**src/rtl/icache_refill_ctrl_pkg.sv**
```systemverilog
// -----------------------------------------------------------------------------
// icache_refill_ctrl_pkg
//
// Shared definitions for the instruction-cache refill path. The cache and the
// refill controller both import this package so that they agree on where the
// word offset and the line index start inside a fetch address.
//
// Contents:
//   LINE_WORDS   words per cache line (the cache has a 2-bit word offset)
//   WORD_BYTES   bytes per memory beat
//   LINE_W       bits per cache line
//   OFFSET_LSB   lowest bit of the word offset   (fetch_addr[3:2])
//   INDEX_LSB    lowest bit above the line offset (fetch_addr[31:4] = line)
//   BEAT_W       width of the beat counter
//   refill_state_e  IDLE / FETCH / DONE state encoding
//   line_base()     line-aligned base address of a byte address
//   is_misaligned() true when a byte address is not word aligned
// -----------------------------------------------------------------------------
package icache_refill_ctrl_pkg;

    localparam int LINE_WORDS = 4;
    localparam int WORD_BYTES = 4;
    localparam int LINE_W     = 128;
    localparam int OFFSET_LSB = 2;
    localparam int INDEX_LSB  = 4;
    localparam int BEAT_W     = 2;

    localparam logic [31:0] LINE_MASK = 32'((1 << INDEX_LSB) - 1);
    localparam logic [31:0] WORD_MASK = 32'((1 << OFFSET_LSB) - 1);

    typedef enum logic [1:0] {
        ST_IDLE  = 2'd0,
        ST_FETCH = 2'd1,
        ST_DONE  = 2'd2
    } refill_state_e;

    // Clears the byte-within-line bits, giving the address of beat 0.
    function automatic logic [31:0] line_base(input logic [31:0] addr);
        return addr & ~LINE_MASK;
    endfunction

    // Instruction fetches must be word aligned.
    function automatic logic is_misaligned(input logic [31:0] addr);
        return (addr & WORD_MASK) != 32'd0;
    endfunction

endpackage

```
**src/rtl/icache_refill_ctrl_line_assembler.sv**
```systemverilog
// -----------------------------------------------------------------------------
// icache_refill_ctrl_line_assembler
//
// Beat counter plus line buffer. Each load writes wdata into the word slot
// selected by the beat counter and advances the counter; word 0 occupies the
// least significant bits of the line so that it matches cache offset 0.
//
// Ports:
//   clk        rising-edge clock
//   rst        asynchronous active-high reset (counter and buffer to 0)
//   clear      restart at beat 0 for a new line (buffer contents are kept,
//              every slot is overwritten before the line is used)
//   load       store wdata at the current beat and advance the counter
//   wdata      beat data from memory
//   beat       index of the word the next load will fill
//   full       this load fills the final word: the line is complete
//   line_next  buffer contents including the word being loaded this cycle
// -----------------------------------------------------------------------------
module icache_refill_ctrl_line_assembler
    import icache_refill_ctrl_pkg::*;
#(
    parameter int WORD_W = 32,
    parameter int WORDS  = 4
) (
    input  logic                    clk,
    input  logic                    rst,
    input  logic                    clear,
    input  logic                    load,
    input  logic [WORD_W-1:0]       wdata,
    output logic [BEAT_W-1:0]       beat,
    output logic                    full,
    output logic [WORD_W*WORDS-1:0] line_next
);

    logic [WORD_W*WORDS-1:0] line_q;
    logic                    last_beat;

    assign last_beat = (beat == BEAT_W'(WORDS - 1));
    assign full      = load && last_beat;

    // Merge the incoming word so the controller can hand the complete line to
    // the cache on the same edge that the last beat arrives.
    always_comb begin
        line_next = line_q;
        for (int w = 0; w < WORDS; w++) begin
            if (beat == BEAT_W'(w)) begin
                line_next[w*WORD_W +: WORD_W] = wdata;
            end
        end
    end

    always_ff @(posedge clk or posedge rst) begin
        if (rst) begin
            beat   <= '0;
            line_q <= '0;
        end else if (clear) begin
            beat <= '0;
        end else if (load) begin
            line_q <= line_next;
            // Wraps back to 0 after the last word; clear also restarts it.
            beat   <= beat + BEAT_W'(1);
        end
    end

endmodule

```
**src/rtl/icache_refill_ctrl.sv**
```systemverilog
// -----------------------------------------------------------------------------
// icache_refill_ctrl
//
// Miss handler in front of the instruction cache's line-fill input. On a miss
// of an aligned fetch it reads the 16-byte line from word-wide instruction
// memory in 4 sequential beats, presents the assembled line for one cycle and
// stalls the fetch stage until the refill completes.
//
// Ports:
//   clk           rising-edge clock
//   rst           asynchronous active-high reset
//   fetch_addr    current fetch byte address (also drives the cache address)
//   req_valid     fetch stage wants an instruction this cycle
//   hit           cache hit flag (registered by the cache)
//   mem_rd        word read request to instruction memory
//   mem_addr      byte address of the current beat: line base + 4*beat
//   mem_ready     memory returns mem_rdata for the current beat this cycle
//   mem_rdata     read data for the current beat
//   data_line     assembled line for the cache's DataLine input
//   line_valid    one-cycle strobe: data_line is complete
//   stall         freeze the PC / fetch stage
//   misalign_err  misaligned fetch request seen while idle
//   refill_count  completed refills, saturating at all-ones
//   dbg_state     current FSM state (refill_state_e encoding)
//
// Handshake: while mem_rd is high, mem_addr is stable and one beat is
// transferred on every cycle in which mem_ready is also high; mem_addr moves
// to the next word on the following cycle. mem_ready low simply holds the
// request (there is no timeout). line_valid has no back-pressure: the cache
// captures data_line on the strobe cycle.
//
// Timing: a miss seen in cycle T gives line_valid at T+5 at the earliest and
// IDLE again at T+6. stall is combinational on the miss in IDLE so the PC
// freezes in the miss cycle, and stays high until the cache reports a hit.
// -----------------------------------------------------------------------------
module icache_refill_ctrl
    import icache_refill_ctrl_pkg::*;
#(
    parameter int WORD_W     = 32,
    parameter int LINE_WORDS = 4,
    parameter int CNT_W      = 16
) (
    input  logic              clk,
    input  logic              rst,
    input  logic [31:0]       fetch_addr,
    input  logic              req_valid,
    input  logic              hit,
    output logic              mem_rd,
    output logic [31:0]       mem_addr,
    input  logic              mem_ready,
    input  logic [WORD_W-1:0] mem_rdata,
    output logic [LINE_W-1:0] data_line,
    output logic              line_valid,
    output logic              stall,
    output logic              misalign_err,
    output logic [CNT_W-1:0]  refill_count,
    output logic [1:0]        dbg_state
);

    // The cache's word offset is 2 bits wide, so the line geometry is fixed.
    if (LINE_WORDS != icache_refill_ctrl_pkg::LINE_WORDS ||
        WORD_W * LINE_WORDS != LINE_W) begin : g_cfg_error
        $error("icache_refill_ctrl: line must be 4 words totalling 128 bits");
    end

    refill_state_e     state;
    logic [31:0]       base;
    logic              misaligned;
    logic              miss;
    logic              beat_load;
    logic [BEAT_W-1:0] beat;
    logic              line_full;
    logic [LINE_W-1:0] line_next;

    assign misaligned = is_misaligned(fetch_addr);

    // Requests are evaluated only in IDLE; anything the fetch stage does during
    // FETCH/DONE is ignored. Reset gates both so every output is 0 while rst is
    // high, even with a request pending.
    assign miss         = !rst && (state == ST_IDLE) && req_valid && !hit && !misaligned;
    assign misalign_err = !rst && (state == ST_IDLE) && req_valid && misaligned;
    assign stall        = miss || (state != ST_IDLE);

    assign beat_load = (state == ST_FETCH) && mem_ready;

    // base is line aligned and beat <= 3, so a refill never leaves its line.
    assign mem_addr = base + {{(32 - BEAT_W - OFFSET_LSB){1'b0}}, beat, {OFFSET_LSB{1'b0}}};

    assign dbg_state = state;

    icache_refill_ctrl_line_assembler #(
        .WORD_W (WORD_W),
        .WORDS  (LINE_WORDS)
    ) u_line_assembler (
        .clk       (clk),
        .rst       (rst),
        .clear     (miss),
        .load      (beat_load),
        .wdata     (mem_rdata),
        .beat      (beat),
        .full      (line_full),
        .line_next (line_next)
    );

    always_ff @(posedge clk or posedge rst) begin
        if (rst) begin
            state        <= ST_IDLE;
            base         <= '0;
            mem_rd       <= 1'b0;
            data_line    <= '0;
            line_valid   <= 1'b0;
            refill_count <= '0;
        end else begin
            line_valid <= 1'b0;
            case (state)
                ST_IDLE: begin
                    if (miss) begin
                        base   <= line_base(fetch_addr);
                        mem_rd <= 1'b1;
                        state  <= ST_FETCH;
                    end
                end
                ST_FETCH: begin
                    // Last beat accepted: publish the line for exactly the
                    // DONE cycle; data_line then holds until the next refill.
                    if (line_full) begin
                        mem_rd     <= 1'b0;
                        data_line  <= line_next;
                        line_valid <= 1'b1;
                        state      <= ST_DONE;
                    end
                end
                ST_DONE: begin
                    if (refill_count != '1) begin
                        refill_count <= refill_count + CNT_W'(1);
                    end
                    state <= ST_IDLE;
                end
                default: begin
                    mem_rd <= 1'b0;
                    state  <= ST_IDLE;
                end
            endcase
        end
    end

endmodule

```
**config.mk**
```make
export PLATFORM = ihp-sg13g2
export DESIGN_NAME = icache_refill_ctrl
export DESIGN_NICKNAME = d
export VERILOG_FILES = /design/src/rtl/icache_refill_ctrl_pkg.sv /design/src/rtl/icache_refill_ctrl_line_assembler.sv /design/src/rtl/icache_refill_ctrl.sv
export SDC_FILE = /design/constraint.sdc
export NUM_CORES = 1
export LEC_CHECK = 0
export BUFFER_PORTS_ARGS = -buffer_cell sg13g2_buf_4
export CORE_ASPECT_RATIO = 0.6
export CORE_MARGIN = 20
export CORE_UTILIZATION = 49
export CTS_BUF_LIST = sg13g2_buf_8
export DETAILED_ROUTE_END_ITERATION = 12
export PLACE_DENSITY = 0.79
export SLEW_MARGIN = 10
export SYNTH_ARGS = -nofsm -noshare
export SYNTH_HDL_FRONTEND = slang
export SYNTH_SLANG_ARGS = --single-unit
```
**constraint.sdc**
```tcl
create_clock -name clk -period 6.6 [get_ports clk]
set_clock_uncertainty 0.15 [all_clocks]
set_input_delay 0.99 -clock clk [delete_from_list [all_inputs] [get_ports clk]]
set_output_delay 0.99 -clock clk [all_outputs]
set_load 0.01 [all_outputs]
```
# ---- Word-level counts from Yosys, hierarchy flattened
# Index checks and enable logic that the tools add are counted.
dict set report totals {
  ff_bits 306
  in_bits 69
  wordCells 57
}
dict set report classes {
  add_sub_neg 3
  n_eq_ne 8
  mux 14
  n_bitwise 2
  reduce_logical 22
}
# op n
set ops {}
lappend ops {{two-way mux 32 bit} 4}
lappend ops {{adder 32 x 4 -> 32 bit} 1}
lappend ops {{nonzero test 32 bit} 1}
lappend ops {{adder 16 x 1 -> 16 bit, second input constant} 1}
lappend ops {{!= test 16 bit, second input constant} 1}
lappend ops {{AND reduction 2 bit} 5}
lappend ops {{two-way mux 2 bit} 4}
lappend ops {{logical AND 1 bit} 7}
lappend ops {{== test 2 bit, second input constant} 3}
lappend ops {{== test 2 x 1 -> 1 bit, second input constant} 2}
lappend ops {{logical NOT 2 bit} 2}
lappend ops {{two-way mux 1 bit} 4}
lappend ops {{!= test 2 bit, second input constant} 2}
lappend ops {{one-hot mux 2 bit (2 select lines)} 1}
lappend ops {{nonzero test 2 bit} 2}
lappend ops {{logical NOT 1 bit} 3}
lappend ops {{one-hot mux 1 bit (3 select lines)} 1}
lappend ops {{AND reduction 3 bit} 1}
lappend ops {{adder 2 x 1 -> 2 bit, second input constant} 1}
lappend ops {{inverter 1 bit} 2}
lappend ops {{logical OR 1 bit} 1}

# ---- Logic depth before layout (Yosys ltp)
# Gate-level depths: netlist of the first run.
dict set report logic_depth {
  depth_word 7
  ltp_mapped 7
  depth_no_buf 4
}

# ---- Hierarchy
# A second synthesis of the first run with hierarchy kept.
dict set report unflattened {
  hier_cells 900
  hier_area_um2 24645.0
}
# mod n_inst cells_each area_per_inst_um2 seq_area_each_um2
set modules_own_cells {}
lappend modules_own_cells {icache_refill_ctrl 1 434 12651.8 8622.0}
lappend modules_own_cells {icache_refill_ctrl_line_assembler 1 466 11993.2 6368.5}

# ---- Least setup slack after synthesis of the first run
# Ideal clock, no wire load.
dict set report synth_path {
  path_type {in2out}
  startpoint {in rst}
  endpoint {out stall}
  arrival_ns 6.002
  required_ns 5.460
  path_slack_ns -0.542
  path_stages 6
  n_path_buf 2
  cell_sequence {inv_1 nand3_1 or4_1 buf_4 buf_4 nand2_1}
}
dict set report synth_via {
  elab_chain_cells 6
}
# element line_no
set synth_rtl {}
lappend synth_rtl {{from (decl)} icache_refill_ctrl.sv:44} ;# input logic rst,
lappend synth_rtl {{logical NOT 1 bit (no line)} -}
lappend synth_rtl {{logical AND 1 bit (4 in series)} icache_refill_ctrl.sv:80} ;# assign miss = !rst && (state == ST_IDLE) && req_valid && !hit && !misaligned;
lappend synth_rtl {{logical OR 1 bit} icache_refill_ctrl.sv:82} ;# assign stall = miss || (state != ST_IDLE);
lappend synth_rtl {{to (decl)} icache_refill_ctrl.sv:54} ;# output logic stall,
# Every way passes these cells.

# ---- Worst setup path after layout of the first run
dict set report layout_path {
  startpoint {in mem_ready}
  endpoint {reg data_line[108]}
}
dict set report layout_via {
  elab_chain_cells 3
}
# element line_no
set layout_rtl {}
lappend layout_rtl {{from (decl)} icache_refill_ctrl.sv:50} ;# input logic mem_ready,
lappend layout_rtl {{logical AND 1 bit} icache_refill_ctrl.sv:84} ;# assign beat_load = (state == ST_FETCH) && mem_ready;
lappend layout_rtl {{logical AND 1 bit} icache_refill_ctrl_line_assembler.sv:39} ;# assign full = load && last_beat;
lappend layout_rtl {{AND reduction 2 bit (no line)} -}
lappend layout_rtl {{to (signal assigned)} icache_refill_ctrl.sv:128} ;# data_line <= line_next;
lappend layout_rtl {{to (decl)} icache_refill_ctrl.sv:52} ;# output logic [LINE_W-1:0] data_line,
# Every way passes these cells.
# A chain may end at the register's enable or synchronous reset.

==> out/qor.yml, run 1 <==
cells_and_area:
  drive_gt1_share_pct: 30.4
  multi_input_area_sq_um: 5450
  most-common-layout-cells: "274 x dfrbpq_1, 257 x mux2_1, 246 x buf_4"
  area_delta_synth_final_pct: 23.7
  fill_cells: 1725
  regArea_sq_um: 13400
  diodes: 0
  final_common_cell: "dfrbpq_1"
  final_nets: 1057
  post-route-util_pct: 62.2
floorplan:
  die_w_um: 298
  die_h_um: 195
  initial_core_util_pct: 50.3
  tapCellCount: 0
  num_rows: 40
  die-area_sq_um: 58100
  io_pins: 251
  core-area_sq_um: 39000
synth:
  ys_seq_area_share_pct: 68.5
  yosysTopAreaCell: "dfrbpq_1"
  synth_cell_types: 28
  netlist_instances: 653
  ys_warn_count: 1
  synthTopCellsByArea: "dfrbpq_1 69%, mux2_1 24%, buf_8 2.4%"
  yosys_register_bits: 274
  syn_area_sq_um: 19600
  syn-mean-instance-area_sq_um: 30.0
  synth.top_cell.area_share_pct: 68.5
grt:
  grt_antenna_before_repair: 0
  grt_pass1_wl_mm: 53.5
  track_usage_pct: 7.85
  grt_overflow_total: 0
  grt_max_degree: 9
  grt_pass1_vias: 6961
place:
  place_congestion: 0.577
  dpl_worst_slack_ns: 3.36
  port_buffers: 246
  dp_hpwl_mm: 27.9
sta:
  rsz0062_at_grt: "no"
  finalCritPeriodShare_pct: 44.2
  timing.fmax_mhz: 343
  tightest_slew_ns: 0.369
  whs_ns: 0.157
  setup_ws_ns: 3.68
  drv_fanout: 0
  relSlewSlack_pct: 85.3
  finalSetupViolCount: 0
  finalHoldViolations: 0
  finalMaxSlewViolations: 0
  min_period_ns: 2.92
  tns_ns: 0
drt:
  wl_metal3_mm: 17.6
  wl_per_cell_um: 35.5
  drcViolationCount: 0
  drtAntennaViolNets: 0
  wl_metal4_um: 147
  vias_per_cell: 6.09
  vias: 6040
  routed_wl_mm: 35.2
  drt_pass1_iterations: 4
  drtIter0Drc: 151
  metal2_length_mm: 17.5
clocking:
  htree_levels: 3
  cts_resized: 0
  ctsHoldBuffers: 0
  cts_num_sinks: 274
  clockBufferDepth: 3
  cts_tree: "built"
  path_clk_slew_ns: 0.04
  cts_buffers: 44
  cts_root_buffer: "buf_8"
  postCtsSetupRepairBufs: 0
  clk_latency_ns: 0.28
hold_path:
  hold_class: "reg2reg"
power_and_ir_drop:
  power.total_uw: 5720
  power.leakage_uw: 1.14
  irDropWorstVdd_uv: 3580
  power_density_nw_per_um2: 236
run_status:
  status: "finished, final reports clean"
critical_path:
  critPathMaxFanout: 8
  required_ns: 6.60
  endpoint_kind: "register"
  arrival_ns: 2.92
  crit_type: "in2reg"
  startpoint_type: "input pin"
job:
  drv_cap: 0
[through the flow]
stage / std cells / area, sq um
after global routing: 992 / 24200
after floorplan: 654 / 19600
after global placement: 942 / 23100
after CTS: 992 / 24200
final: 992 / 24200
after detailed placement: 942 / 23100
[power breakdown]
part	internal (uW)	switching, uW
logic	823	410
registers	3250	281
clock network	549	407
[cell usage after synthesis]
master / count
or2_1: 2
or4_1: 1
nor4_1: 1
o21ai_1: 6
and4_1: 1
and3_1: 5
xnor2_1: 4
nand3_1: 3
buf_2: 3
nor2b_1: 2
buf_8: 20
a21o_1: 1
nor3_1: 2
mux2_1: 257
buf_1: 5
a21oi_1: 10
nand2_1: 10
nor2_1: 6
nand3b_1: 1
nand4_1: 3
nand2b_1: 5
inv_1: 4
buf_4: 11
a22oi_1: 1
and2_1: 9
dfrbpq_1: 274
tielo: 1
nor3_2: 5
[critical path, stage by stage]
cell	delay (ns)
buf_4	0.07
nand3b_1	0.28
nor3_2	0.35
buf_1	0.25
buf_1	0.26
buf_1	0.25
buf_1	0.26
mux2_1	0.21
[area by class of cell]
type,instances,share of cell area (%)
tie cells,2,0.0599
inverters,4,0.0973
clock buffers,49,4.77
clock inverters,1,0.0749
repair buffers,327,17.2
multi-input cells,335,22.5
flip-flops and latches,274,55.4
[cell families (layout without fill, tap and decap cells)]
family                    count (synthesis)  in the layout  share of synthesized area [%]
AOI/OAI and AO/OA                        18             18                          0.861
xor gates and xnor gates                  4              4                          0.296
buffers and inverters                    43            381                           3.66
DFF                                     274            274                           68.5
muxes                                   257            257                           23.8
other                                     1              2                         0.0370
and+or+nand+nor                          56             56                           2.83
[routing by layer]
metal | GRT usage [%] | share of wire (%) | vias up
Metal5 | 0 | 0 | -
Metal4 | 0 | 0.42 | 0
Metal3 | 14.4 | 50 | 26
Metal2 | 17.2 | 50 | 2815
Metal1 | - | - | 3199
[sequential cells by signal, indices dropped and copies added (netlist names)]
name,cells
base,28
u_line_assembler.line_q,96
line_valid,1
mem_rd,1
refill_count,16
dbg_state,2
u_line_assembler.beat,2
data_line,128
[path summary, 6_finish.rpt]
check | startpoint | endpoint | slack, ns | cells past startpoint
worst max-delay path | mem_ready | data_line[108]$_DFFE_PP0P_ | 3.68 | 8
worst min-delay path | mem_rd$_DFFE_PP0P_ | mem_rd$_DFFE_PP0P_ | 0.16 | 2
worst max register to register | dbg_state[0]$_DFFE_PP0P_ | data_line[108]$_DFFE_PP0P_ | 4.15 | 7
worst min register to register | mem_rd$_DFFE_PP0P_ | mem_rd$_DFFE_PP0P_ | 0.16 | 2
max in group asynchronous | rst | u_line_assembler.line_q[24]$_DFFE_PP0P_ | 3.97 | 8
min in group asynchronous | rst | data_line[41]$_DFFE_PP0P_ | 0.88 | 2
No activity file was read; power rests on OpenSTA's default activity.
==> run 2: changes to the inputs <==
- clock period: 6.6 -> 2.4 ns (I/O delays scaled with it)
==> run 2 against run 1 <==
Compared with the run above: die area is the same; clock power rose to 2.7 times the previous value; highest routed layer unchanged; largest power group unchanged; sequential share of layout area fell by 0.35 points; critical endpoint is now data_line[52]$_DFFE_PP0P_.
==> out/qor.yml, run 2 (synthesized netlist as in run 1, its figures left out) <==
clocking:
  postCtsSetupRepairBufs: 0  # unchanged
  clk_latency_ns: 0.28  # about the same
  htree_levels: 3  # unchanged
  cts_resized: 0  # unchanged
  cts_tree: "built"
  cts_buffers: 44  # unchanged
  cts_num_sinks: 274  # unchanged
  cts_root_buffer: "buf_8"
  path_clk_slew_ns: 0.03  # about the same
  clockBufferDepth: 3  # unchanged
  ctsHoldBuffers: 0  # unchanged
cells_and_area:
  top_register: "data_line"
  largest_reg_flops: 128  # unchanged
  drive_gt1_share_pct: 31.2  # +0.73 points
  regArea_sq_um: 13400  # unchanged
  final_nets: 1069  # +1.1%
  reg.largest.list: "data_line x128, u_line_assembler.line_q x96, base x28"
  area_delta_synth_final_pct: 24.5
  diodes: 0  # unchanged
  fill_cells: 1709  # -0.93%
  final_common_cell: "dfrbpq_1"
  multi_input_area_sq_um: 5450  # unchanged
  most-common-layout-cells: "274 x dfrbpq_1, 257 x mux2_1, 247 x buf_4"
place:
  place_congestion: 0.569  # -1.5%
  dpl_worst_slack_ns: 0.415  # -2.94 ns
  dp_hpwl_mm: 28.0  # +0.23%
  port_buffers: 246  # unchanged
drt:
  metal2_length_mm: 17.8  # +1.9%
  vias: 6060  # +0.33%
  drtAntennaViolNets: 0  # unchanged
  drt_pass1_iterations: 4  # unchanged
  vias_per_cell: 6.04  # -0.87%
  wl_metal4_um: 91  # -38%
  drtIter0Drc: 213  # +41%
  wl_metal3_mm: 17.6  # +0.32%
  routed_wl_mm: 35.5  # +0.93%
  drcViolationCount: 0  # unchanged
  wl_per_cell_um: 35.4  # -0.28%
grt:
  grt_max_degree: 9  # unchanged
  grt_overflow_total: 0  # unchanged
  track_usage_pct: 7.94  # +0.091 points
  grt_antenna_before_repair: 0  # unchanged
  grt_pass1_wl_mm: 53.9  # +0.75%
  grt_pass1_vias: 6933  # -0.40%
critical_path:
  crit_slowest_cell: "nand3b_1"
  endpoint_kind: "register"
  slowest_delay_ns: 0.33  # -0.02 ns
  path_cells: "nand3b_1, nor3_2, buf_2, buf_1, buf_1, mux2_1"
  arrival_ns: 1.86  # -1.06 ns
  r2r-start: "dbg_state[0]$_DFFE_PP0P_"
  critPathMaxFanout: 8  # unchanged
  ff2ff_setup_slack_ns: 0.55  # -3.60 ns
  required_ns: 2.40  # -4.20 ns
  r2r_end: "data_line[52]$_DFFE_PP0P_"
  crit_top_cell: "buf_1"
  rr_worst_depth: 6  # -1
  crit_type: "reg2reg"
  startpoint_type: "register"
floorplan:
  die-area_sq_um: 58100  # unchanged
  die_w_um: 298  # unchanged
  core-area_sq_um: 39000  # unchanged
  die_h_um: 195  # unchanged
  num_rows: 40  # unchanged
  initial_core_util_pct: 50.3  # unchanged
  io_pins: 251  # unchanged
  tapCellCount: 0  # unchanged
sta:
  drv_fanout: 0  # unchanged
  finalMaxSlewViolations: 0  # unchanged
  min_period_ns: 1.85
  finalSetupViolCount: 0  # unchanged
  rsz0062_at_grt: "no"
  whs_ns: 0.124  # -0.0326 ns
  relSlewSlack_pct: 84.9  # -0.37 points
  tns_ns: 0  # unchanged
  tightest_slew_ns: 0.378  # +0.00920 ns
  setup_ws_ns: 0.549  # -3.13 ns
  finalHoldViolations: 0  # unchanged
  timing.fmax_mhz: 540
  finalCritPeriodShare_pct: 77.1
power_and_ir_drop:
  sw_frac_of_total_pct: 19.3  # +0.098 points
  pwr-share-comb_pct: 21.7  # +0.2 points
  power.leakage_uw: 1.14  # -0.48%
  intPower_uw: 12700  # +180%
  power_frac_clock_pct: 16.6  # about the same
  power_density_nw_per_um2: 647  # +170%
  irDropWorstVdd_uv: 6950  # +94%
  switchingPower_uw: 3040  # +180%
  p_seq_share_pct: 61.7  # about the same
hold_path:
  hp-start: "fetch_addr[31]"
  worstHoldEndpoint: "base[31]$_DFFE_PP0P_"
  hold_class: "in2reg"
  hold_depth: 2  # unchanged
run_status:
  status: "finished, final reports clean"
job:
  drv_cap: 0  # unchanged
run 2: cell count changes in the layout (fill, tap and decap cells not counted):
cell / previous run / this run
inv_2: 1 / 0
buf_4: 246 / 247
buf_8: 49 / 51
buf_1: 81 / 82
buf_2: 0 / 8
inv_8: 1 / 2
run 2: power by group through the flow:
stage	Combinational (uW)	Sequential (uW)	Clock, uW
detailed placement	3480	9800	0
floorplan	1470	9740	0
global placement	3420	9770	0
CTS	3490	9760	2660
global route	3680	9910	2830
finish	3420	9730	2620
run 2: area by class of cell:
type / instances / area share [%]
Inverter: 4 / 0.141
Sequential cell: 274 / 55.0
Clock inverter: 1 / 0.0744
Multi-Input combinational cell: 335 / 22.3
Clock buffer: 49 / 4.74
Timing Repair Buffer: 339 / 17.6
Tie cell: 2 / 0.0595
run 2: per-stage QoR:
stage | total power [uW] | util, % | instances | area [sq um]
6_report | 15800 | 62.6 | 1004 | 24400
5_1_grt | 16400 | 62.6 | 1004 | 24400
4_1_cts | 15900 | 62.6 | 1004 | 24400
3_5_place_dp | 13300 | 59.6 | 954 | 23200
3_3_place_gp | 13200 | 59.6 | 954 | 23200
2_1_floorplan | 11200 | - | 654 | 19600
run 2: worst max-delay path: cells and delay by family, from the launching register on:
family        cells  cell delay (ns)
mux               1             0.20
buf+inv           3             0.65
simple gates      2             0.47
flops             1             0.26
run 2: per-layer routing:
layer   track usage (%)  part of all wire, %  up-vias
Metal3             14.1                   50       23
Metal1                -                    -     3224
Metal4                0                 0.26        0
Metal5                0                    0        -
Metal2             17.9                   50     2813
run 2: worst max path at each step:
stage / start / end / slack (ns) / cells past startpoint
global route: dbg_state[0]$_DFFE_PP0P_ / data_line[55]$_DFFE_PP0P_ / 0.44 / 6
global placement: mem_ready / data_line[52]$_DFFE_PP0P_ / 0.45 / 7
detailed placement: mem_ready / data_line[55]$_DFFE_PP0P_ / 0.42 / 7
floorplan: rst / stall / 0.37 / 6
finish: dbg_state[0]$_DFFE_PP0P_ / data_line[52]$_DFFE_PP0P_ / 0.55 / 6
CTS: dbg_state[0]$_DFFE_PP0P_ / data_line[55]$_DFFE_PP0P_ / 0.53 / 6
==> run 3: changes to the inputs <==
- CORE_UTILIZATION: 49 -> 54
- PLACE_DENSITY: 0.79 -> 0.83
- clock period: 2.4 -> 1.72 ns (I/O delays scaled with it)
==> run 3 against run 2 <==
Compared with the run above: combinational power grew 43%; die area is 7.7% lower; non-clock buffer count up 9; largest cell class unchanged.
==> out/qor.yml, run 3 (synthesized netlist as in run 1, its figures left out) <==
drt:
  drtAntennaViolNets: 0  # unchanged
  drt_pass1_iterations: 4  # unchanged
  drtIter0Drc: 238  # +12%
  drcViolationCount: 0  # unchanged
  routed_wl_mm: 35.6  # +0.22%
  vias_per_cell: 6.07  # +0.55%
  wl_per_cell_um: 35.2  # -0.67%
  vias: 6148  # +1.5%
hold_path:
  hold_depth: 2  # unchanged
  hold_class: "in2reg"
  worstHoldEndpoint: "base[27]$_DFFE_PP0P_"
  hp-start: "fetch_addr[27]"
floorplan:
  initial_core_util_pct: 55.6  # +5.3 points
  num_rows: 38  # -5.0%
  tapCellCount: 0  # unchanged
  die_h_um: 188  # -3.8%
  io_pins: 251  # unchanged
  die-area_sq_um: 53600  # -7.7%
  core-area_sq_um: 35200  # -9.6%
  die_w_um: 286  # -4.1%
sta:
  drv_fanout: 0  # unchanged
  timing.fmax_mhz: 607
  rsz0062_at_grt: "no"
  relSlewSlack_pct: 85.5  # +0.53 points
  finalHoldViolations: 0  # unchanged
  tightest_slew_ns: 0.365  # -0.0133 ns
  min_period_ns: 1.65
  finalSetupViolCount: 0  # unchanged
  finalMaxSlewViolations: 0  # unchanged
  finalCritPeriodShare_pct: 95.8
  tns_ns: 0  # unchanged
critical_path:
  crit_type: "reg2out"
  arrival_ns: 1.24  # -0.62 ns
  endpoint_kind: "output port"
  r2r-start: "dbg_state[0]$_DFFE_PP0P_"
  rr_worst_depth: 7  # +1
  ff2ff_setup_slack_ns: 0.18  # -0.37 ns
  r2r_end: "u_line_assembler.beat[1]$_DFFE_PP0P_"
  crit_start: "dbg_state[0]$_DFFE_PP0P_"
  critPathMaxFanout: 6  # -2
  required_ns: 1.31  # -1.09 ns
  startpoint_type: "register"
run_status:
  status: "finished, final reports clean"
clocking:
  cts_buffers: 44  # unchanged
  clk_latency_ns: 0.27  # about the same
  cts_num_sinks: 274  # unchanged
  cts_root_buffer: "buf_8"
  htree_levels: 3  # unchanged
  cts_tree: "built"
  path_clk_slew_ns: 0.03  # about the same
  postCtsSetupRepairBufs: 0  # unchanged
  clockBufferDepth: 3  # unchanged
grt:
  grt_pass1_wl_mm: 53.5  # -0.75%
  grt_pass1_vias: 6999  # +0.95%
  grt_max_degree: 9  # unchanged
  track_usage_pct: 8.52  # +0.58 points
  grt_overflow_total: 0  # unchanged
  grt_antenna_before_repair: 0  # unchanged
place:
  dp.cells: 959  # +0.52%
  dp_hpwl_mm: 27.6  # -1.4%
  placed_cell_area_sq_um: 23500  # +1.0%
  port_buffers: 246  # unchanged
  place_congestion: 0.554  # -2.6%
cells_and_area:
  final_common_cell: "dfrbpq_1"
  fill_cells: 1347  # -21%
  most-common-layout-cells: "274 x dfrbpq_1, 257 x mux2_1, 253 x buf_4"
  top_register: "data_line"
  final_nets: 1078  # +0.84%
  largest_reg_flops: 128  # unchanged
  area_delta_synth_final_pct: 26.0
  drive_gt1_share_pct: 33.7  # +2.5 points
  diodes: 0  # unchanged
  reg.largest.list: "data_line x128, u_line_assembler.line_q x96, base x28"
  final_cell_area_sq_um: 24700  # +1.2%
  instances_no_fill: 1013  # +0.90%
job:
  drv_cap: 0  # unchanged
power_and_ir_drop:
  power_density_nw_per_um2: 894  # +38%
  power.leakage_uw: 0.904  # -21%
  irDropWorstVdd_uv: 8240  # +19%
[run 3: cell types whose count changed in the layout (fill, tap and decap cells not counted), sizes merged]
cell / change
buf: +5
dlygate4sd3: +4
[run 3: worst max path at each step]
stage	depth (start not counted)	to
floorplan	6	stall
global placement	7	u_line_assembler.line_q[54]$_DFFE_PP0P_
detailed placement	7	u_line_assembler.line_q[55]$_DFFE_PP0P_
CTS	5	stall
global route	5	stall
finish	5	stall
[run 3: what timing repair did]
item                      4_1_cts  5_1_grt
resized for setup               0        0
hold buffers                    0        4
hold endpoints to repair        0        4
[run 3: routing by layer]
| metal | global-route usage [%] | routed length [um] | up-vias |
|---|---|---|---|
| Metal5 | 0 | 0 | - |
| Metal4 | 0 | 133 | 0 |
| Metal3 | 14.8 | 17000 | 35 |
| Metal2 | 19.7 | 18500 | 2862 |
| Metal1 | - | - | 3251 |
[run 3: cell type report]
type,count,area (sq um),share of cell area [%]
clock buffer,49,1160,4.68
clock inverter,1,18.1,0.0735
inverter,4,50.8,0.206
multi-input combinational,335,5450,22.0
sequential,274,13400,54.4
tie,2,14.5,0.0588
timing repair buffer,348,4590,18.6
[run 3: worst max-delay path, stage by stage (launching register included)]
cell      delay [ns]
dfrbpq_1        0.20
nor2_1          0.13
nand3_1         0.15
or4_1           0.30
nand2_1         0.08
buf_4           0.10
[run 3: metrics by stage]
| stage | setup WS, ns | total power [uW] | hold WS (ns) | util, % |
|---|---|---|---|---|
| floorplan | 0.194 | 15600 | 0.141 | - |
| global placement | 0.139 | 18400 | 0.131 | 66.6 |
| detailed placement | 0.0683 | 18600 | 0.132 | 66.6 |
| CTS | 0.0606 | 22200 | 0.00116 | 69.9 |
| global route | 0.00130 | 22900 | 0.000452 | 70.1 |
| finish | 0.0720 | 22100 | 0.0254 | 70.1 |
[run 3: where the power goes]
| part | internal (uW) | switching [uW] |
|---|---|---|
| clock network | 2110 | 1530 |
| logic | 3230 | 1640 |
| registers | 12500 | 1090 |
